Note: the PDK is modified. The flow below ran on IHP SG13G2 with a modified .lib file, in which the cells' delays, pin capacitances and power were randomly rescaled. The results are therefore not those of the original IHP SG13G2. The other PDK files (.lef, .gds, wire RC) are unchanged.

`src/rtl/cpu_mem_pkg.sv`:
```
// Shared definitions for the instruction/data memory port arbiter:
// FSM state encoding, owner tags and architectural widths.
package cpu_mem_pkg;

    localparam int XLEN = 64;
    localparam int ILEN = 32;

    typedef enum logic [1:0] {
        ST_IDLE  = 2'd0,
        ST_ISSUE = 2'd1,
        ST_WAIT  = 2'd2,
        ST_RESP  = 2'd3
    } arb_state_t;

    localparam logic OWN_IF = 1'b0;
    localparam logic OWN_D  = 1'b1;

endpackage

```
`src/rtl/arb_starve_ctr.sv`:
```
// Fixed-priority (data first) arbitration with a saturating counter that
// forces a fetch win after STARVE_MAX consecutive data wins over a pending fetch.
module arb_starve_ctr
    import cpu_mem_pkg::*;
#(
    parameter  int STARVE_MAX = 4,
    localparam int SW         = $clog2(STARVE_MAX + 1)
) (
    input  logic          clk,
    input  logic          reset,
    input  logic          if_req,
    input  logic          d_req,
    input  logic          arb,
    output logic          win,
    output logic [SW-1:0] starve_cnt
);

    logic [SW-1:0] r_cnt;
    logic          w_starved;

    assign w_starved  = (r_cnt == SW'(STARVE_MAX));
    assign win        = (if_req && (!d_req || w_starved)) ? OWN_IF : OWN_D;
    assign starve_cnt = r_cnt;

    // Counter only moves on the strobe; it counts data wins that bypassed a waiting fetch.
    always_ff @(posedge clk or posedge reset) begin
        if (reset) begin
            r_cnt <= '0;
        end else if (arb) begin
            if (win == OWN_IF) begin
                r_cnt <= '0;
            end else if (if_req && !w_starved) begin
                r_cnt <= r_cnt + SW'(1);
            end
        end
    end

endmodule

```
`src/rtl/mem_port_arbiter.sv`:
```
// Serialises fetch and data accesses onto one fixed-latency 64-bit memory port.
// One access in flight at a time: IDLE -> ISSUE -> (WAIT x MEM_LAT) -> RESP.
module mem_port_arbiter
    import cpu_mem_pkg::*;
#(
    parameter  int MEM_LAT    = 2,
    parameter  int STARVE_MAX = 4,
    localparam int SW         = $clog2(STARVE_MAX + 1)
) (
    input  logic            clk,
    input  logic            reset,
    input  logic            if_req,
    input  logic [XLEN-1:0] if_addr,
    output logic [ILEN-1:0] if_rdata,
    output logic            if_valid,
    output logic            if_stall,
    input  logic            d_req,
    input  logic            d_we,
    input  logic [XLEN-1:0] d_addr,
    input  logic [XLEN-1:0] d_wdata,
    output logic [XLEN-1:0] d_rdata,
    output logic            d_valid,
    output logic            d_stall,
    output logic            mem_req,
    output logic            mem_we,
    output logic [XLEN-1:0] mem_addr,
    output logic [XLEN-1:0] mem_wdata,
    input  logic [XLEN-1:0] mem_rdata,
    output logic [1:0]      dbg_state,
    output logic [SW-1:0]   dbg_starve_cnt
);

    localparam int LW = $clog2(MEM_LAT + 1);

    arb_state_t      r_state;
    arb_state_t      w_next;
    logic            w_arb;
    logic            w_win;
    logic            w_lat_done;
    logic            r_owner;
    logic [LW-1:0]   r_lat_cnt;
    logic            r_mem_req;
    logic            r_mem_we;
    logic [XLEN-1:0] r_mem_addr;
    logic [XLEN-1:0] r_mem_wdata;
    logic [ILEN-1:0] r_if_rdata;
    logic [XLEN-1:0] r_d_rdata;

    arb_starve_ctr #(.STARVE_MAX(STARVE_MAX)) u_starve (
        .clk        (clk),
        .reset      (reset),
        .if_req     (if_req),
        .d_req      (d_req),
        .arb        (w_arb),
        .win        (w_win),
        .starve_cnt (dbg_starve_cnt)
    );

    assign w_lat_done = (r_lat_cnt == LW'(MEM_LAT));

    always_ff @(posedge clk or posedge reset) begin
        if (reset) begin
            r_state <= ST_IDLE;
        end else begin
            r_state <= w_next;
        end
    end

    // Requests are looked at only in IDLE, so a request held through RESP is re-arbitrated as new.
    always_comb begin
        w_next = r_state;
        w_arb  = 1'b0;
        case (r_state)
            ST_IDLE: begin
                if (if_req || d_req) begin
                    w_arb  = 1'b1;
                    w_next = ST_ISSUE;
                end
            end
            ST_ISSUE: w_next = r_mem_we ? ST_RESP : ST_WAIT;
            ST_WAIT:  w_next = w_lat_done ? ST_RESP : ST_WAIT;
            ST_RESP:  w_next = ST_IDLE;
            default:  w_next = ST_IDLE;
        endcase
    end

    always_ff @(posedge clk or posedge reset) begin
        if (reset) begin
            r_owner     <= OWN_IF;
            r_lat_cnt   <= '0;
            r_mem_req   <= 1'b0;
            r_mem_we    <= 1'b0;
            r_mem_addr  <= '0;
            r_mem_wdata <= '0;
            r_if_rdata  <= '0;
            r_d_rdata   <= '0;
        end else begin
            r_mem_req <= w_arb;
            r_mem_we  <= w_arb && (w_win == OWN_D) && d_we;
            if (w_arb) begin
                r_owner    <= w_win;
                r_mem_addr <= (w_win == OWN_D) ? d_addr : if_addr;
                if (w_win == OWN_D) begin
                    r_mem_wdata <= d_wdata;
                end
            end
            case (r_state)
                ST_ISSUE: r_lat_cnt <= LW'(1);
                ST_WAIT: begin
                    if (w_lat_done) begin
                        if (r_owner == OWN_IF) begin
                            r_if_rdata <= mem_rdata[ILEN-1:0];
                        end else begin
                            r_d_rdata <= mem_rdata;
                        end
                    end else begin
                        r_lat_cnt <= r_lat_cnt + LW'(1);
                    end
                end
                default: ;
            endcase
        end
    end

    assign mem_req   = r_mem_req;
    assign mem_we    = r_mem_we;
    assign mem_addr  = r_mem_addr;
    assign mem_wdata = r_mem_wdata;
    assign if_rdata  = r_if_rdata;
    assign d_rdata   = r_d_rdata;
    assign if_valid  = (r_state == ST_RESP) && (r_owner == OWN_IF);
    assign d_valid   = (r_state == ST_RESP) && (r_owner == OWN_D);
    assign if_stall  = if_req && !if_valid;
    assign d_stall   = d_req && !d_valid;
    assign dbg_state = r_state;

endmodule

```
`config.mk`:
```
export PLATFORM = ihp-sg13g2
export DESIGN_NAME = mem_port_arbiter
export DESIGN_NICKNAME = d
export VERILOG_FILES = /design/src/rtl/cpu_mem_pkg.sv /design/src/rtl/arb_starve_ctr.sv /design/src/rtl/mem_port_arbiter.sv
export SDC_FILE = /design/constraint.sdc
export NUM_CORES = 1
export LEC_CHECK = 0
export BUFFER_PORTS_ARGS = -buffer_cell sg13g2_buf_4
export CAP_MARGIN = 20
export CORE_ASPECT_RATIO = 0.8
export CORE_MARGIN = 20
export CORE_UTILIZATION = 48
export CTS_CLUSTER_DIAMETER = 30
export DETAILED_ROUTE_END_ITERATION = 16
export GPL_ROUTABILITY_DRIVEN = 1
export GPL_TIMING_DRIVEN = 0
export LIB_FILES = /design/modified/sg13g2_stdcell_typ_1p20V_25C.lib
export PLACE_DENSITY = 0.82
export SYNTH_ARGS = -nofsm -noshare
export SYNTH_HDL_FRONTEND = slang
export SYNTH_SLANG_ARGS = --single-unit
```
`constraint.sdc`:
```
create_clock -name clk -period 8.2 [get_ports clk]
set_clock_uncertainty 0.15 [all_clocks]
set_input_delay 0.82 -clock clk [delete_from_list [all_inputs] [get_ports clk]]
set_output_delay 0.82 -clock clk [all_outputs]
set_load 0.02 [all_outputs]
```
`ihp-sg13g2_excerpts/config.mk`:
```
# From ihp-sg13g2/config.mk (excerpt)
# The design's config.mk overrides what is set with ?=.
export DONT_USE_CELLS += \
sg13g2_lgcp_1 \
sg13g2_sighold \
sg13g2_slgcp_1 \
sg13g2_dfrbp_2
export IO_PLACER_V ?= Metal2
export IO_PLACER_H ?= Metal3
export MIN_ROUTING_LAYER    ?= Metal2
export MAX_ROUTING_LAYER    ?= Metal5
```
`ihp-sg13g2_excerpts/tech.lef`:
```
# From ihp-sg13g2/lef/sg13g2_tech.lef (excerpt)
LAYER Metal1
  TYPE ROUTING ;
  DIRECTION HORIZONTAL ;
  PITCH 0.42 ;
  WIDTH 0.16 ;
END Metal1
LAYER Metal2
  TYPE ROUTING ;
  DIRECTION VERTICAL ;
  PITCH 0.48 ;
  WIDTH 0.20 ;
END Metal2
LAYER Metal3
  TYPE ROUTING ;
  DIRECTION HORIZONTAL ;
  PITCH 0.42 ;
  WIDTH 0.20 ;
END Metal3
LAYER Metal4
  TYPE ROUTING ;
  DIRECTION VERTICAL ;
  PITCH 0.48 ;
  WIDTH 0.20 ;
END Metal4
LAYER Metal5
  TYPE ROUTING ;
  DIRECTION HORIZONTAL ;
  PITCH 0.42 ;
  WIDTH 0.20 ;
END Metal5
# From ihp-sg13g2/lef/sg13g2_stdcell.lef (excerpt)
SITE CoreSite
  CLASS CORE ;
  SIZE 0.48 BY 3.78 ;
END CoreSite
```
`ihp-sg13g2_excerpts/setRC.tcl`:
```
# From ihp-sg13g2/setRC.tcl (excerpt)
# kohm/um and pF/um, for estimates until the routed wires are extracted.
set_layer_rc -layer Metal2 -resistance 2.53519E-03 -capacitance 1.69121E-04
set_layer_rc -layer Metal3 -resistance 1.54329E-03 -capacitance 1.82832E-04
set_layer_rc -layer Metal4 -resistance 6.31424E-04 -capacitance 1.66454E-04
set_layer_rc -layer Metal5 -resistance 6.84051E-04 -capacitance 8.57431E-05
set_wire_rc -signal -resistance 2.07259E-03 -capacitance 1.73072E-04
set_wire_rc -clock -resistance 2.48603E-03 -capacitance 1.44812E-04
```
`ihp-sg13g2_excerpts/modified/cells.lib`:
```
/* modified .lib (not the original values) */
/* An excerpt, not the whole library; the values are the modified ones that the flow read. Cells:
   for some kinds of gate, the type with the most total area after synthesis (run 1). It also covers
   part of the worst setup path after layout (run 1). Delay tables are given for some arcs of that
   path, cut to the rows and columns near its slews and loads. Of an arc's conditions, only those
   that set its delay on the path are kept. Further tables are examples, with their first few index
   points only. Other cells, attributes and tables are omitted. */
/* /design/modified/sg13g2_stdcell_typ_1p20V_25C.lib (modified) */
library (sg13g2_stdcell_typ_1p20V_25C) {
  delay_model : table_lookup;
  capacitive_load_unit (1,pf);
  leakage_power_unit : "1pW";
  time_unit : "1ns";
  voltage_unit : "1V";
  input_threshold_pct_fall : 50;
  input_threshold_pct_rise : 50;
  nom_voltage : 1.2;
  output_threshold_pct_fall : 50;
  output_threshold_pct_rise : 50;
  slew_lower_threshold_pct_fall : 20;
  slew_lower_threshold_pct_rise : 20;
  slew_upper_threshold_pct_fall : 80;
  slew_upper_threshold_pct_rise : 80;
  power_lut_template (POWER_7x7ds1) {
    variable_1 : input_transition_time;
    variable_2 : total_output_net_capacitance;
  }
  lu_table_template (TIMING_DELAY_7x7ds1) {
    variable_1 : input_net_transition;
    variable_2 : total_output_net_capacitance;
  }
  power_lut_template (passive_POWER_7x1ds1) {
    variable_1 : input_transition_time;
  }
  cell (sg13g2_a21o_1) {
    area : 12.7008;
    pin (X) {
      direction : "output";
      function : "((A1*A2)+B1)";
      max_capacitance : 0.3;
      timing () {
        related_pin : "A2";
        timing_sense : positive_unate;
        timing_type : combinational;
        when : "!B1";
        cell_fall (TIMING_DELAY_7x7ds1) {
          index_1 ("0.0186, 0.0966");
          index_2 ("0.001, 0.0234, 0.039");
          values ( \
            "0.136752, 0.224445, 0.27365", \
            "0.179253, 0.267841, 0.316962" \
          );
        }
      }
    }
    pin (A1) {
      direction : "input";
      capacitance : 0.00271758;
    }
    pin (A2) {
      direction : "input";
      capacitance : 0.00280734;
    }
    pin (B1) {
      direction : "input";
      capacitance : 0.00263163;
    }
  }
  cell (sg13g2_a22oi_1) {
    area : 10.8486;
    cell_leakage_power : 209.686;
    pin (Y) {
      direction : "output";
      function : "!((A1*A2)+(B1*B2))";
      max_capacitance : 0.3;
      internal_power () {
        related_pin : "B2";
        rise_power (POWER_7x7ds1) {
          index_1 ("0.0186, 0.0966, 0.174");
          index_2 ("0.001, 0.0234, 0.039");
          values ( \
            "0.00259161, 0.00283633, 0.00282452", \
            "0.0023264, 0.00260987, 0.00267038", \
            "0.00237889, 0.00259043, 0.00258189" \
          );
        }
      }
    }
    pin (A1) {
      direction : "input";
      capacitance : 0.00310361;
    }
    pin (A2) {
      direction : "input";
      capacitance : 0.00309569;
    }
    pin (B1) {
      direction : "input";
      capacitance : 0.00303787;
    }
    pin (B2) {
      direction : "input";
      capacitance : 0.00301539;
    }
  }
  cell (sg13g2_and3_1) {
    area : 12.7008;
    cell_leakage_power : 162.795;
    pin (X) {
      direction : "output";
      function : "(A*B*C)";
      max_capacitance : 0.3;
      timing () {
        related_pin : "A";
        timing_sense : positive_unate;
        timing_type : combinational;
        cell_rise (TIMING_DELAY_7x7ds1) {
          index_1 ("0.0186, 0.0966");
          index_2 ("0.001, 0.0234");
          values ( \
            "0.115972, 0.213505", \
            "0.156993, 0.255185" \
          );
        }
      }
    }
    pin (A) {
      direction : "input";
      capacitance : 0.00192715;
    }
    pin (B) {
      direction : "input";
      capacitance : 0.00191095;
    }
    pin (C) {
      direction : "input";
      capacitance : 0.00191708;
    }
  }
  cell (sg13g2_buf_1) {
    area : 7.2576;
    pin (X) {
      direction : "output";
      function : "A";
      max_capacitance : 0.3;
      timing () {
        related_pin : "A";
        timing_sense : positive_unate;
        timing_type : combinational;
        cell_rise (TIMING_DELAY_7x7ds1) {
          index_1 ("0.0186, 0.0966");
          index_2 ("0.0648, 0.108");
          values ( \
            "0.246976, 0.375537", \
            "0.283218, 0.411976" \
          );
        }
      }
    }
    pin (A) {
      direction : "input";
      capacitance : 0.00174281;
    }
  }
  cell (sg13g2_buf_16) {
    area : 45.36;
    cell_leakage_power : 1814.86;
    pin (X) {
      direction : "output";
      function : "A";
      max_capacitance : 4.8;
    }
    pin (A) {
      direction : "input";
      capacitance : 0.0131284;
    }
  }
  cell (sg13g2_buf_8) {
    area : 23.5872;
    pin (X) {
      direction : "output";
      function : "A";
      max_capacitance : 2.4;
      timing () {
        related_pin : "A";
        timing_sense : positive_unate;
        timing_type : combinational;
        cell_rise (TIMING_DELAY_7x7ds1) {
          index_1 ("0.0186, 0.0966");
          index_2 ("0.001, 0.1872");
          values ( \
            "0.0597813, 0.137721", \
            "0.100236, 0.179434" \
          );
        }
      }
    }
    pin (A) {
      direction : "input";
      capacitance : 0.00659565;
    }
  }
  cell (sg13g2_dfrbpq_1) {
    area : 48.9888;
    cell_leakage_power : 602.409;
    pin (Q) {
      direction : "output";
      function : "IQ";
      max_capacitance : 0.3;
      timing () {
        related_pin : "CLK";
        timing_sense : non_unate;
        timing_type : rising_edge;
        cell_rise (TIMING_DELAY_7x7ds1) {
          index_1 ("0.0186, 0.0966");
          index_2 ("0.001, 0.0234");
          values ( \
            "0.181322, 0.257005", \
            "0.224904, 0.301254" \
          );
        }
      }
    }
    pin (CLK) {
      direction : "input";
      capacitance : 0.00210496;
      internal_power () {
        rise_power (passive_POWER_7x1ds1) {
          index_1 ("0.0186, 0.0966, 0.174");
          values ( \
            "0.0138085, 0.0133256, 0.0133586" \
          );
        }
      }
    }
    pin (D) {
      direction : "input";
      capacitance : 0.00107891;
    }
    pin (RESET_B) {
      direction : "input";
      capacitance : 0.00386586;
    }
    ff (IQ,IQN) {
      clear : "RESET_B'";
      clocked_on : "CLK";
      next_state : "D";
    }
  }
  cell (sg13g2_inv_1) {
    area : 5.4432;
    cell_leakage_power : 88.2045;
    pin (Y) {
      direction : "output";
      function : "!(A)";
      max_capacitance : 0.3;
      timing () {
        related_pin : "A";
        timing_sense : negative_unate;
        timing_type : combinational;
        cell_rise (TIMING_DELAY_7x7ds1) {
          index_1 ("0.0186, 0.0966");
          index_2 ("0.001, 0.0234, 0.039");
          values ( \
            "0.0331092, 0.136684, 0.206301", \
            "0.0641318, 0.20508, 0.277471" \
          );
        }
      }
    }
    pin (A) {
      direction : "input";
      capacitance : 0.00240866;
    }
  }
  cell (sg13g2_mux2_1) {
    area : 18.144;
    cell_leakage_power : 315.314;
    pin (X) {
      direction : "output";
      function : "(!S*A0)+(S*A1)";
      max_capacitance : 0.3;
      timing () {
        related_pin : "S";
        timing_sense : negative_unate;
        timing_type : combinational;
        when : "(A0 * !A1)";
        cell_fall (TIMING_DELAY_7x7ds1) {
          index_1 ("0.0966, 0.174, 0.3294, 0.6408");
          index_2 ("0.001, 0.0234, 0.039");
          values ( \
            "0.21843, 0.302256, 0.348292", \
            "0.245448, 0.329124, 0.37535", \
            "0.284203, 0.367999, 0.414097", \
            "0.34089, 0.424716, 0.470935" \
          );
        }
      }
      internal_power () {
        related_pin : "S";
        rise_power (POWER_7x7ds1) {
          index_1 ("0.0186, 0.0966");
          index_2 ("0.001, 0.0234");
          values ( \
            "0.0120721, 0.0125783", \
            "0.0119506, 0.0124312" \
          );
        }
      }
    }
    pin (A0) {
      direction : "input";
      capacitance : 0.0030308;
    }
    pin (A1) {
      direction : "input";
      capacitance : 0.00314422;
    }
    pin (S) {
      direction : "input";
      capacitance : 0.00550484;
    }
  }
  cell (sg13g2_nand2_1) {
    area : 7.2576;
    cell_leakage_power : 169.803;
    pin (Y) {
      direction : "output";
      function : "!(A*B)";
      max_capacitance : 0.3;
      timing () {
        related_pin : "A";
        timing_sense : negative_unate;
        timing_type : combinational;
        cell_rise (TIMING_DELAY_7x7ds1) {
          index_1 ("0.0186, 0.0966");
          index_2 ("0.001, 0.0234, 0.039");
          values ( \
            "0.0270344, 0.103364, 0.154814", \
            "0.0520097, 0.15412, 0.207406" \
          );
        }
      }
    }
    pin (A) {
      direction : "input";
      capacitance : 0.00222217;
    }
    pin (B) {
      direction : "input";
      capacitance : 0.00229315;
    }
  }
  cell (sg13g2_nor2b_2) {
    area : 12.7008;
    cell_leakage_power : 473.107;
    pin (Y) {
      direction : "output";
      function : "!(A+!B_N)";
      max_capacitance : 0.6;
      timing () {
        related_pin : "B_N";
        timing_sense : positive_unate;
        timing_type : combinational;
        cell_fall (TIMING_DELAY_7x7ds1) {
          index_1 ("0.0186, 0.0966, 0.174");
          index_2 ("0.001, 0.0468");
          values ( \
            "0.104374, 0.193368", \
            "0.159192, 0.249749", \
            "0.195908, 0.288546" \
          );
        }
      }
    }
    pin (A) {
      direction : "input";
      capacitance : 0.00493434;
    }
    pin (B_N) {
      direction : "input";
      capacitance : 0.00233201;
    }
  }
  cell (sg13g2_o21ai_1) {
    area : 9.072;
    cell_leakage_power : 276.075;
    pin (Y) {
      direction : "output";
      function : "!((A1+A2)*B1)";
      max_capacitance : 0.3;
      timing () {
        related_pin : "A1";
        timing_sense : negative_unate;
        timing_type : combinational;
        cell_rise (TIMING_DELAY_7x7ds1) {
          index_1 ("0.0186, 0.0966");
          index_2 ("0.001, 0.0234, 0.039");
          values ( \
            "0.0929097, 0.310842, 0.460068", \
            "0.132534, 0.355884, 0.505504" \
          );
        }
      }
    }
    pin (A1) {
      direction : "input";
      capacitance : 0.00360756;
    }
    pin (A2) {
      direction : "input";
      capacitance : 0.00357444;
    }
    pin (B1) {
      direction : "input";
      capacitance : 0.0034343;
    }
  }
  cell (sg13g2_or3_1) {
    area : 12.7008;
    cell_leakage_power : 279.204;
    pin (X) {
      direction : "output";
      function : "(A+B+C)";
      max_capacitance : 0.3;
      timing () {
        related_pin : "A";
        timing_sense : positive_unate;
        timing_type : combinational;
        cell_rise (TIMING_DELAY_7x7ds1) {
          index_1 ("0.0186, 0.0966");
          index_2 ("0.001, 0.0234");
          values ( \
            "0.0774677, 0.158636", \
            "0.12653, 0.208172" \
          );
        }
      }
    }
    pin (A) {
      direction : "input";
      capacitance : 0.00217915;
    }
    pin (B) {
      direction : "input";
      capacitance : 0.00212321;
    }
    pin (C) {
      direction : "input";
      capacitance : 0.00201859;
    }
  }
}
```
(results with the modified .lib)
======== After elaboration in Yosys (flattened, before gate mapping) ========
Index checks and enable logic that the tools add are counted.
operators by class
  add/sub/neg operators ................... 2
  reduce and logical (&&, ||, !) cells .... 22
  muxes and demuxes ....................... 12
  bitwise operators ....................... 2
  equal/unequal tests ..................... 7
operator list
  operator                                                          count
  64-bit two-way mux                                                1
  1-bit logical AND                                                 8
  2-bit one-hot mux with 4 select lines                             1
  2-bit == test (second input constant)                             3
  3-bit two-way mux                                                 2
  2-bit AND reduction                                               3
  3-bit AND reduction                                               2
  1-bit two-way mux                                                 5
  1-bit logical NOT                                                 4
  2-bit two-way mux                                                 2
  2-bit != test (second input constant)                             2
  2-bit one-hot mux with 2 select lines                             1
  2-bit nonzero test                                                2
  3-bit by 1-bit adder with 3-bit output (second input constant)    1
  3-bit == test (second input constant)                             1
  2-bit by 1-bit adder with 2-bit output (second input constant)    1
  2-bit by 1-bit == test with 1-bit output (second input constant)  1
  2-bit logical NOT                                                 1
  1-bit logical OR                                                  2
  1-bit NOT                                                         2
word-level totals
  register bits after elaboration ......... 234
  word-level logic and storage cells ...... 55
  output and inout bits ................... 235
  bits of input ports ..................... 261

======== Depth between registers and ports, before layout ========
Gate-level depths: netlist (run 1).
  depth after elaboration ................. 6
  mapped depth ............................ 9
  mapped depth without buffers ............ 4

======== Modules after synthesis ========
A second synthesis (run 1) with hierarchy kept.
unflattened totals
  cells, all modules ...................... 613
  area, all modules ....................... 17973.4 um2
by module, submodules not included
  module            cells an instance  seq. area each (um2)  area each (um2)  times used
  mem_port_arbiter  592                11316.4               17661.3          1
  arb_starve_ctr    21                 147.0                 312.0            1

======== Least setup slack after synthesis (run 1) ========
OpenSTA, ideal clock, no wires.
  path type ............................... input to output
  start point ............................. input port d_req
  end point ............................... output port d_stall
  setup slack ............................. 6.028 ns
  data arrival time ....................... 1.202 ns
  path buffers ............................ 1
  required time ........................... 7.230 ns
  stages on the path ...................... 2
  cells stage by stage .................... buf_2 nor2b_1
between the ends
  word-level cells in the longest chain between the ends .. 1
RTL lines
  element            line                     text
  start, declared    mem_port_arbiter.sv:17   input logic d_req,
  1-bit logical AND  mem_port_arbiter.sv:134  assign d_stall = d_req && !d_valid;
  end, declared      mem_port_arbiter.sv:23   output logic d_stall,
No other way between the ends.

======== Worst setup path after layout (run 1) ========
  start point ............................. input port if_req
  end point ............................... register r_mem_wdata[27], in the netlist mem_wdata[27]
between the ends
  word-level cells in the longest chain between the ends .. 4
  elaborated cells on any way between the ends .. 6
  those cells by class .................... 2 x mux; 1 x bitwise; 3 x reduce/logical
RTL lines
  element                          line                     text
  start, declared                  mem_port_arbiter.sv:12   input logic if_req,
  1-bit logical OR                 mem_port_arbiter.sv:75   if (if_req || d_req) begin
  1-bit two-way mux                mem_port_arbiter.sv:75
  1-bit two-way mux                mem_port_arbiter.sv:73   case (r_state)
  2-bit AND reduction (no line) *  --
  end signal, assigned             mem_port_arbiter.sv:104  r_mem_wdata <= d_wdata;
  end, declared                    mem_port_arbiter.sv:45   logic [XLEN-1:0] r_mem_wdata;
Mark *: on every way between the ends. The rest lies on a longest branch, timed or not.
A chain may end at the register's enable or synchronous reset.

======== The excerpt's cells in the synthesized netlist (run 1) ========
instances and area
  library cell      count  total area (um2)
  dfrbpq_1          234    11463.4
  mux2_1            161    2921.2
  a22oi_1           64     694.3
  nand2_1           71     515.3
  inv_1             67     364.7
  buf_16            5      226.8
  buf_8             9      212.3
  buf_1             9      65.3
  a21o_1            4      50.8
  o21ai_1           5      45.4
  nor2b_2           3      38.1
  and3_1            1      12.7
  or3_1             1      12.7
  other types (13)  123    1206.6
  total             757    17829.5

======== Worst setup path after layout (run 1), arc by arc ========
With extracted wires. A load is pins plus wire; the timer also models wire resistance, so a delay can differ from the table's value at that load.
start of the path
  path type ............................... input to register
  arrival at the input port ............... 0.8200 ns
arcs
  library cell  arc     edges       wire delay to the input (ns)  input transition (ns)  load (pF)  cell delay (ns)  output arrival (ns)
  buf_8         A->X    fall->fall  0.0001                        0.0001                 0.0312     0.0691           0.8892
  nor2b_2       B_N->Y  fall->fall  0.0008                        0.0277                 0.0067     0.1219           1.0119
  a21o_1        A2->X   fall->fall  0.0001                        0.0424                 0.0081     0.1777           1.1896
  buf_8         A->X    fall->fall  0.0001                        0.0560                 0.0204     0.0938           1.2835
  nor2_2        A->Y    fall->rise  0.0003                        0.0258                 0.0094     0.0997           1.3836
  buf_8         A->X    rise->rise  0.0001                        0.0875                 0.0380     0.1110           1.4947
  buf_16        A->X    rise->rise  0.0005                        0.0364                 0.0387     0.0769           1.5720
  buf_1         A->X    rise->rise  0.0009                        0.0257                 0.0829     0.3029           1.8758
  buf_16        A->X    rise->rise  0.0024                        0.3643                 0.0225     0.1752           2.0533
  buf_1         A->X    rise->rise  0.0002                        0.0384                 0.0675     0.2636           2.3171
  mux2_1        S->X    rise->fall  0.0014                        0.2978                 0.0091     0.3064           2.6250
end of the path
  data arrival time ....................... 2.6251 ns
  required time ........................... 8.2790 ns
  setup slack ............................. 5.6539 ns

(results with the modified .lib)
==> results.py, run 1 <==
metrics = {
    "clock_tree": {
        "clockRootBuffer": "buf_8",
        "cts_sinks": 234,
        "cts_buffers": 75,
        "cts_setup_buffers": 0,
        "cts_htree_levels": 4,
        "cts-resized-gates": 0,
        "holdBufCountCts": 0,
        "cts_tree": "built",
        "clk_pin_slew_worst_paths_ns": 0.02,
        "insertion_delay_ns": 0.37,
        "cts.path.max_buffers": 3,
    },
    "worst_setup_path": {
        "cp.required_ns": 8.28,
        "reg2reg_depth": 12,
        "crit_buf_inv": 7,
        "crit_arrival_ns": 2.63,
        "worst-path-stages": 11,
        "crit_top_cell": "buf_8",
        "endpoint": "mem_wdata[27]",
        "start_kind": "input port",
        "worst_path_max_delay_cell": "mux2_1",
        "cp_top_family": "buffers and inverters",
        "crit_start": "if_req",
        "crit_chain": "buf_8 -> nor2b_2 -> a21o_1 -> buf_8 -> nor2_2 -> buf_8 -> buf_16 -> buf_1 -> buf_16 -> buf_1 -> mux2_1",
        "reg2reg_to": "mem_wdata[27]",
        "cp-end-kind": "flip-flop",
        "slowest_delay_ns": 0.31,
        "worstSetupPathType": "input port to flip-flop",
        "path_max_fanout": 8,
        "rrSetupSlack_ns": 5.80,
        "reg2reg_from": "dbg_state[1]",
    },
    "yosys": {
        "yosys-top-cells-area": "dfrbpq_1 (64%), mux2_1 (16%), a22oi_1 (3.9%)",
        "ys_ff_latch": 234,
        "synth_warnings": 1,
        "synth_top_area_share_pct": 64.3,
        "ys_types": 26,
        "synth_top_area_cell": "dfrbpq_1",
        "ys_seq_area_share_pct": 64.3,
        "syn_area_sq_um": 17800,
        "avgSynthCellArea_sq_um": 23.6,
        "netlist_instances": 757,
        "syn_nets": 1018,
    },
    "status": {
        "outcome": "complete, but fails checks",
        "violations": "fanout limit",
    },
    "placement": {
        "place_ws_ns": 5.31,
        "portBuffers": 493,
        "dp_hpwl_microns": 44100,
        "place_congestion": 0.648,
    },
    "die": {
        "io_pins": 496,
        "fp.dieArea_sq_um": 54300,
        "rows": 44,
        "core-area_sq_um": 35800,
        "die_x_microns": 255,
        "die_height_microns": 212,
        "start_util_pct": 49.9,
        "tapCellCount": 0,
    },
    "layout": {
        "final_nets": 1675,
        "utilization_pct": 83.1,
        "drive_gt1_share_pct": 45.0,
        "area_growth_pct": 66.7,
        "antenna_cells": 0,
    },
    "detailed_routing": {
        "drt_wl_total_microns": 58400,
        "wl_metal4_microns": 2180,
        "first_iter_violations": 466,
        "vias": 8589,
        "wl_metal3_microns": 25900,
        "drt_pass1_iterations": 4,
        "wl_metal2_microns": 30300,
        "detail-route-antenna-nets": 0,
        "routed_via_density": 5.92,
        "drc_errors": 0,
        "drt-wirelength-per-cell_microns": 40.2,
    },
    "timing": {
        "rsz0062_at_grt": "no",
        "drv_fanout": 1,
        "finalCritPeriodShare_pct": 31.1,
        "clock.fmax_ghz": 0.393,
        "slew_violations": 0,
        "hold_viol": 0,
        "tns_ns": 0,
        "worst_pin_slew_ns": 0.364,
        "period_needed_ns": 2.55,
        "timing.slew.headroom_pct": 85.5,
        "fin_ws_ns": 5.65,
        "setup_violations": 0,
    },
    "grt": {
        "grt_pass1_wl_microns": 82200,
        "grt_max_degree": 17,
        "grt_pass1_vias": 9215,
        "grt_usage_pct": 13.9,
        "antenna_found_initial": 0,
        "globalRoute.totalOverflow": 0,
    },
    "job": {
        "cap_violations": 0,
    },
    "pwr": {
        "p_per_area_nw_per_um2": 244,
        "power_uw": 7260,
        "power_leakage_uw": 1.13,
        "ir_worst_vdd_uv": 5150,
    },
    "worst_hold_path": {
        "hold_path.class": "flip-flop to flip-flop",
    },
}
per-stage QoR:
stage,instance area [sq um],instances,hold WS [ns]
global placement,25000,1250,0.200
detailed placement,25600,1337,0.204
floorplan,17800,757,0.213
CTS,29700,1452,0.198
global route,29700,1452,0.228
finish,29700,1452,0.199
cells by family (layout without fill, tap and decap cells):
group | count (synthesis) | after routing | share of synthesized area, %
flops | 234 | 234 | 64.3
mux | 161 | 161 | 16.4
compound gates | 141 | 141 | 7.89
buf+inv | 122 | 817 | 6.93
simple gates | 99 | 99 | 4.50
worst min path at each step:
stage                       from      endpoint  slack, ns  cells after the start
CTS                       mem_we  dbg_state[0]       0.20                      2
finish                    mem_we  dbg_state[0]       0.20                      2
floorplan           r_lat_cnt[0]  r_lat_cnt[0]       0.21                      2
global placement          mem_we  dbg_state[0]       0.20                      2
detailed placement        mem_we  dbg_state[0]       0.20                      2
global route              mem_we  dbg_state[0]       0.23                      2
layout by cell type (no fill, tap or decap):
cell type,netlist,final
nand2b_2,1,1
o21ai_1,5,5
buf_2,18,18
nor2b_1,3,3
nand2b_1,7,7
inv_4,0,6
or3_1,1,1
nand4_1,2,2
nor3_1,2,2
buf_8,9,22
and3_1,1,1
nor2_2,3,3
buf_1,9,96
and2_1,1,1
nor2b_2,3,3
buf_4,14,507
a21o_1,4,4
buf_16,5,85
nand3_1,1,1
nor2_1,2,2
a21oi_1,68,68
dfrbpq_1,234,234
mux2_1,161,161
a22oi_1,64,64
inv_2,0,9
inv_1,67,74
nand2_1,71,71
nand3b_1,1,1
layer usage:
metal	up-vias	global-route usage, %	share of wire, %
Metal5	-	0	0
Metal4	0	0.885	3.7
Metal3	235	21.7	44
Metal2	4188	34.5	52
Metal1	4166	-	-
sequential cells by signal, summed over array words and instances (netlist names):
signal	cells
mem_addr	64
r_owner	1
dbg_state	2
mem_we	1
u_starve.starve_cnt	3
if_rdata	32
mem_req	1
d_rdata	64
mem_wdata	64
r_lat_cnt	2
report_power, final:
| part | internal (uW) | total [uW] | switching, uW |
|---|---|---|---|
| Combinational | 1140 | 2040 | 900 |
| Clock | 1650 | 2110 | 455 |
| Sequential | 2900 | 3110 | 215 |
worst reg2reg max path: cells and delay by family (launching register included):
kind,cells,stage delay (ns)
mux,1,0.31
flops,1,0.20
buf+inv,8,1.27
simple gates,3,0.33
final cells by class:
type,count,area [sq um]
repair buffers,580,7790
inverters,67,365
flip-flops and latches,234,11500
clock inverters,22,169
multi-input cells,401,5130
fillers,1106,6040
clock buffers,93,3940
plain buffers,55,871
Yosys cell counts (all sizes together):
cell,number
nor3,2
mux2,161
nor2b,6
o21ai,5
a21oi,68
and2,1
a22oi,64
nand3,1
nand4,2
inv,67
nand2,71
a21o,4
nand2b,8
or3,1
dfrbpq,234
nand3b,1
nor2,5
buf,55
and3,1
Note: power is estimated with default switching activity, not from simulation.
==> run 2: changes to the inputs <==
CORE_UTILIZATION = 43   (was 48)
PLACE_DENSITY = 0.78   (was 0.82)
clock period = 2.34 ns   (was 8.2 ns; I/O delays follow)
(results with the modified .lib)
==> run 2 against run 1 <==
Effect of this change:
- the run still ends with fanout limit unresolved
- routed wire length up 25%
- final cell count up 18%
- setup slack worse by 5.6 ns
- combinational power rose to 4.0 times the previous value
- clock power rose to 3.5 times the previous value
- non-clock buffer count up 256
- register-to-register slack worse by 5.7 ns
- count of clock-buffer cells in the layout down 4
- largest cell class is now buffers
- first-iteration DRC count up 110%
- critical endpoint is now mem_wdata[32]
- die area up 9.6%
- sequential share of layout area down 4.7 points
- worst hold slack worse by 0.17 ns
==> results.py, run 2 (synthesis results as in run 1) <==
metrics = {
    "status": {
        "outcome": "complete, but fails checks",
        "violations": "fanout limit",
    },
    "die": {
        "tapCellCount": 0,
        "die_height_microns": 222,
        "core-area_sq_um": 40300,
        "start_util_pct": 44.2,
        "fp.dieArea_sq_um": 59500,
        "rows": 47,
        "io_pins": 496,
        "die_x_microns": 268,
    },
    "worst_setup_path": {
        "path_max_fanout": 8,
        "start_kind": "input port",
        "worstSetupPathType": "input port to flip-flop",
        "cp.required_ns": 2.41,
        "slowest_delay_ns": 0.42,
        "crit_arrival_ns": 2.38,
        "worst_path_max_delay_cell": "dlygate4sd3_1",
        "reg2reg_depth": 12,
        "crit_chain": "dlygate4sd3_1 -> buf_8 -> nor2b_2 -> a21o_1 -> buf_8 -> nor2_2 -> buf_8 -> buf_16 -> buf_2 -> buf_16 -> buf_1 -> mux2_1",
        "cp-end-kind": "flip-flop",
        "reg2reg_to": "mem_addr[28]",
        "crit_start": "if_req",
        "endpoint": "mem_wdata[32]",
        "rrSetupSlack_ns": 0.07,
        "crit_top_cell": "buf_8",
        "reg2reg_from": "dbg_state[1]",
    },
    "layout": {
        "layout_commonest_cell": "buf_4",
        "area_growth_pct": 90.0,
        "mostFrequentLayoutCells": "buf_4 (507), dlygate4sd3_1 (254), dfrbpq_1 (234)",
        "final_nets": 1930,
        "utilization_pct": 84.0,
        "drive_gt1_share_pct": 39.3,
        "antenna_cells": 0,
    },
    "placement": {
        "place_congestion": 0.651,
        "dp_hpwl_microns": 44500,
        "portBuffers": 493,
        "place_ws_ns": -0.0711,
    },
    "grt": {
        "grt_pass1_wl_microns": 102000,
        "antenna_found_initial": 0,
        "grt_usage_pct": 15.8,
        "grt_max_degree": 17,
        "grt_pass1_vias": 10900,
        "globalRoute.totalOverflow": 0,
    },
    "timing": {
        "drv_fanout": 1,
        "worst_pin_slew_ns": 0.327,
        "fin_ws_ns": 0.0360,
        "period_needed_ns": 2.30,
        "finalCritPeriodShare_pct": 98.5,
        "slew_violations": 0,
        "rsz0062_at_grt": "yes",
        "setup_violations": 0,
        "timing.slew.headroom_pct": 87.0,
        "clock.fmax_ghz": 0.434,
        "hold_viol": 0,
    },
    "clock_tree": {
        "cts_tree": "built",
        "insertion_delay_ns": 0.37,
        "cts.path.max_buffers": 3,
        "cts_buffers": 74,
        "clk_pin_slew_worst_paths_ns": 0.02,
        "cts_htree_levels": 4,
        "cts_sinks": 234,
        "clockRootBuffer": "buf_8",
    },
    "worst_hold_path": {
        "hold_path.class": "input port to flip-flop",
    },
    "detailed_routing": {
        "drt_pass1_iterations": 5,
        "drc_errors": 0,
        "drt-wirelength-per-cell_microns": 42.6,
        "vias": 10600,
        "wl_metal4_microns": 6340,
        "drt_wl_total_microns": 72900,
        "first_iter_violations": 978,
        "routed_via_density": 6.22,
        "detail-route-antenna-nets": 0,
        "wl_metal2_microns": 38200,
        "wl_metal3_microns": 28300,
    },
    "pwr": {
        "p_per_area_nw_per_um2": 786,
        "power_leakage_uw": 1.33,
        "ir_worst_vdd_uv": 13400,
    },
    "job": {
        "cap_violations": 0,
    },
}
-- run 2: repair_timing --
item                       in CTS  in global routing
setup buffers                   0                  1
setup endpoints to repair      32                 55
hold endpoints to repair      227                  1
gates cloned                    0                  0
hold buffers                  253                  1
pin swaps                       0                  1
gates resized for setup         1                 17
-- run 2: metal layers --
metal | track usage (%) | vias up | share of wire (%)
Metal1 | - | 4670 | -
Metal2 | 42.2 | 5347 | 52
Metal3 | 21.5 | 612 | 39
Metal4 | 2.49 | 6 | 8.7
Metal5 | 0 | - | 0.055
-- run 2: power breakdown --
part / total [uW] / switching (uW) / internal [uW]
clock network: 7360 / 1680 / 5680
logic: 8240 / 3580 / 4660
registers: 11000 / 862 / 10200
-- run 2: metrics by stage --
step	power, uW	TNS (ns)	hold slack (ns)	cells	instance area [sq um]
6_report	26600	0	0.0275	1711	33900
2_1_floorplan	14200	0	0.191	757	17800
3_3_place_gp	17700	-74.89	0.204	1250	25000
5_1_grt	27300	-0.0399	0.0132	1711	33900
3_5_place_dp	17900	-1.53	0.204	1338	25600
4_1_cts	26000	0	0.00159	1709	33800
-- run 2: final cells by class --
type	count	area [sq um]
plain buffers	55	871
fillers	1068	6460
repair buffers	836	12000
inverters	67	370
clock buffers	89	3840
flip-flops and latches	234	11500
multi-input cells	401	5140
clock inverters	29	214
-- run 2: worst min-delay path by stage --
stage / from / end / slack [ns] / depth (start not counted)
floorplan: d_we / mem_we / 0.19 / 1
global placement: mem_we / dbg_state[0] / 0.20 / 2
detailed placement: mem_we / dbg_state[0] / 0.20 / 2
CTS: if_addr[9] / mem_addr[9] / 0.002 / 3
global route: if_addr[9] / mem_addr[9] / 0.01 / 3
finish: if_addr[9] / mem_addr[9] / 0.03 / 3
-- run 2: critical path: cells and delay by family --
family / cells / cell delay [ns]
buf+inv: 8 / 1.41
mux: 1 / 0.31
simple gates: 2 / 0.22
compound gates: 1 / 0.19
==> run 3: changes to the inputs <==
CORE_MARGIN = unset   (was 20)
(results with the modified .lib)
==> run 3 against run 2 <==
Effect of this change:
- the flow still finishes with violations (fanout limit)
- via count fell by 2.5%
- sequential power barely moved
- clock power fell by 1%
- first-iteration DRC count fell by 24%
- final area fell by 0.40%
- non-clock buffer count fell by 9
- sequential share of layout area rose by 0.13 points
- die area fell by 4.1%
- final cell count fell by 0.53%
- worst hold slack got worse by 0.0096 ns
- fmax rose by 0.74%
- register-to-register slack got worse by 0.02 ns
- critical endpoint is now mem_addr[31]
- largest cell class unchanged
- highest routed layer is now Metal4
==> results.py, run 3 (synthesis results as in run 1) <==
metrics = {
    "worst_setup_path": {
        "path_max_fanout": 8,
        "reg2reg_to": "mem_addr[31]",
        "cp.required_ns": 2.42,
        "start_kind": "flip-flop",
        "cp-end-kind": "flip-flop",
        "reg2reg_from": "u_starve.starve_cnt[2]",
        "rrSetupSlack_ns": 0.05,
        "worstSetupPathType": "flip-flop to flip-flop",
        "reg2reg_depth": 10,
        "crit_arrival_ns": 2.37,
    },
    "placement": {
        "place_area_sq_um": 25600,
        "dp_hpwl_microns": 43100,
        "place_ws_ns": -0.178,
        "portBuffers": 493,
        "placed_cells": 1337,
        "place_congestion": 0.611,
    },
    "layout": {
        "multi_input_area_sq_um": 5180,
        "fin_cells": 1702,
        "layout_commonest_cell": "buf_4",
        "area_growth_pct": 89.2,
        "n_fill_cell": 1073,
        "ff_latch_area_sq_um": 11500,
        "antenna_cells": 0,
        "mostFrequentLayoutCells": "buf_4 (509), dlygate4sd3_1 (246), dfrbpq_1 (234)",
        "drive_gt1_share_pct": 39.8,
        "final_cell_area_sq_um": 33700,
        "final_nets": 1924,
    },
    "timing": {
        "fin_hold_ws_ns": 0.0179,
        "rsz0062_at_grt": "yes",
        "hold_viol": 0,
        "period_needed_ns": 2.29,
        "timing.slew.headroom_pct": 87.8,
        "worst_pin_slew_ns": 0.306,
        "drv_fanout": 1,
        "clock.fmax_ghz": 0.437,
        "setup_violations": 0,
        "finalCritPeriodShare_pct": 97.7,
        "fin_ws_ns": 0.0529,
        "slew_violations": 0,
    },
    "grt": {
        "grt_usage_pct": 15.4,
        "grt_pass1_wl_microns": 97600,
        "grt_max_degree": 17,
        "antenna_found_initial": 0,
        "globalRoute.totalOverflow": 0,
        "grt_pass1_vias": 10800,
    },
    "clock_tree": {
        "cts_buffers": 77,
        "cts.path.max_buffers": 3,
        "insertion_delay_ns": 0.37,
        "cts_sinks": 234,
        "clk_pin_slew_worst_paths_ns": 0.02,
        "cts_htree_levels": 4,
        "clockRootBuffer": "buf_8",
        "cts_tree": "built",
    },
    "die": {
        "die_x_microns": 263,
        "fp.dieArea_sq_um": 57000,
        "rows": 47,
        "tapCellCount": 0,
        "core-area_sq_um": 40300,
        "start_util_pct": 44.2,
        "die_height_microns": 217,
        "io_pins": 496,
    },
    "worst_hold_path": {
        "min_to": "mem_addr[62]",
        "hold_depth": 3,
        "hp-start": "if_addr[62]",
        "hold_path.class": "input port to flip-flop",
    },
    "detailed_routing": {
        "routed_via_density": 6.09,
        "routed.top_layer": "Metal4",
        "vias": 10400,
        "drt_pass1_iterations": 5,
        "wl_metal2_microns": 36500,
        "drt-wirelength-per-cell_microns": 41.1,
        "detail-route-antenna-nets": 0,
        "wl_metal4_microns": 6110,
        "drt_wl_total_microns": 70000,
        "first_iter_violations": 748,
        "wl_metal3_microns": 27300,
        "drc_errors": 0,
    },
    "job": {
        "cap_violations": 0,
    },
    "status": {
        "violations": "fanout limit",
        "outcome": "complete, but fails checks",
    },
    "pwr": {
        "ir_worst_vdd_uv": 11100,
        "p_per_area_nw_per_um2": 783,
        "power_leakage_uw": 1.35,
    },
}
run 3: cell types whose count changed in the layout (fill, tap and decap cells not counted), sizes merged:
cell,previous run,this run
dlygate4sd3,254,246
buf,726,723
inv,96,98
run 3: repair_timing:
| action | in CTS | in global routing |
|---|---|---|
| endpoints found under the hold margin | 226 | 0 |
| gates resized for setup | 1 | 27 |
| endpoints found under the setup margin | 32 | 68 |
| setup buffers | 0 | 1 |
| cloned | 0 | 0 |
| pin swaps | 0 | 1 |
| hold buffers | 246 | 0 |
run 3: layout make-up:
| cell class | instances | area share (%) |
|---|---|---|
| buffer | 55 | 2.58 |
| clock buffer | 87 | 11.2 |
| clock inverter | 31 | 0.634 |
| inverter | 67 | 1.10 |
| multi-input combinational | 401 | 15.3 |
| sequential | 234 | 34.0 |
| timing repair buffer | 827 | 35.1 |
run 3: worst max-delay path by stage:
stage	startpoint	end	slack [ns]	cells past startpoint
final	u_starve.starve_cnt[2]	mem_addr[31]	0.05	10
after global routing	dbg_state[1]	mem_addr[37]	-0.03	12
after CTS	u_starve.starve_cnt[2]	mem_addr[46]	0.006	10
after detailed placement	dbg_state[0]	mem_wdata[7]	-0.18	12
after global placement	reset	mem_wdata[51]	-0.34	2
after floorplan	reset	d_rdata[0]	0.42	1
run 3: per-stage QoR:
stage	TNS [ns]	power (uW)	utilization [%]
after floorplan	0	14200	-
after global placement	-68.27	17700	62.0
after detailed placement	-4.45	17900	63.5
after CTS	0	25800	83.4
after global routing	-0.0611	27100	83.7
final	0	26400	83.7
run 3: critical path: stages (launching register included):
cell	delay, ns
dfrbpq_1	0.24
nor2b_2	0.22
a21o_1	0.19
buf_8	0.09
buf_8	0.07
buf_2	0.16
buf_4	0.15
buf_4	0.15
a21oi_2	0.11
a22oi_1	0.14
dlygate4sd3_1	0.46
run 3: routing by layer:
metal / global-route usage (%) / up-vias
Metal1: - / 4652
Metal2: 40.0 / 5087
Metal3: 21.3 / 628
Metal4: 2.67 / 0
Metal5: 0 / -
run 3: report_power, final:
part           internal [uW]  switching (uW)
registers              10200             860
clock network           5610            1670
logic                   4620            3490
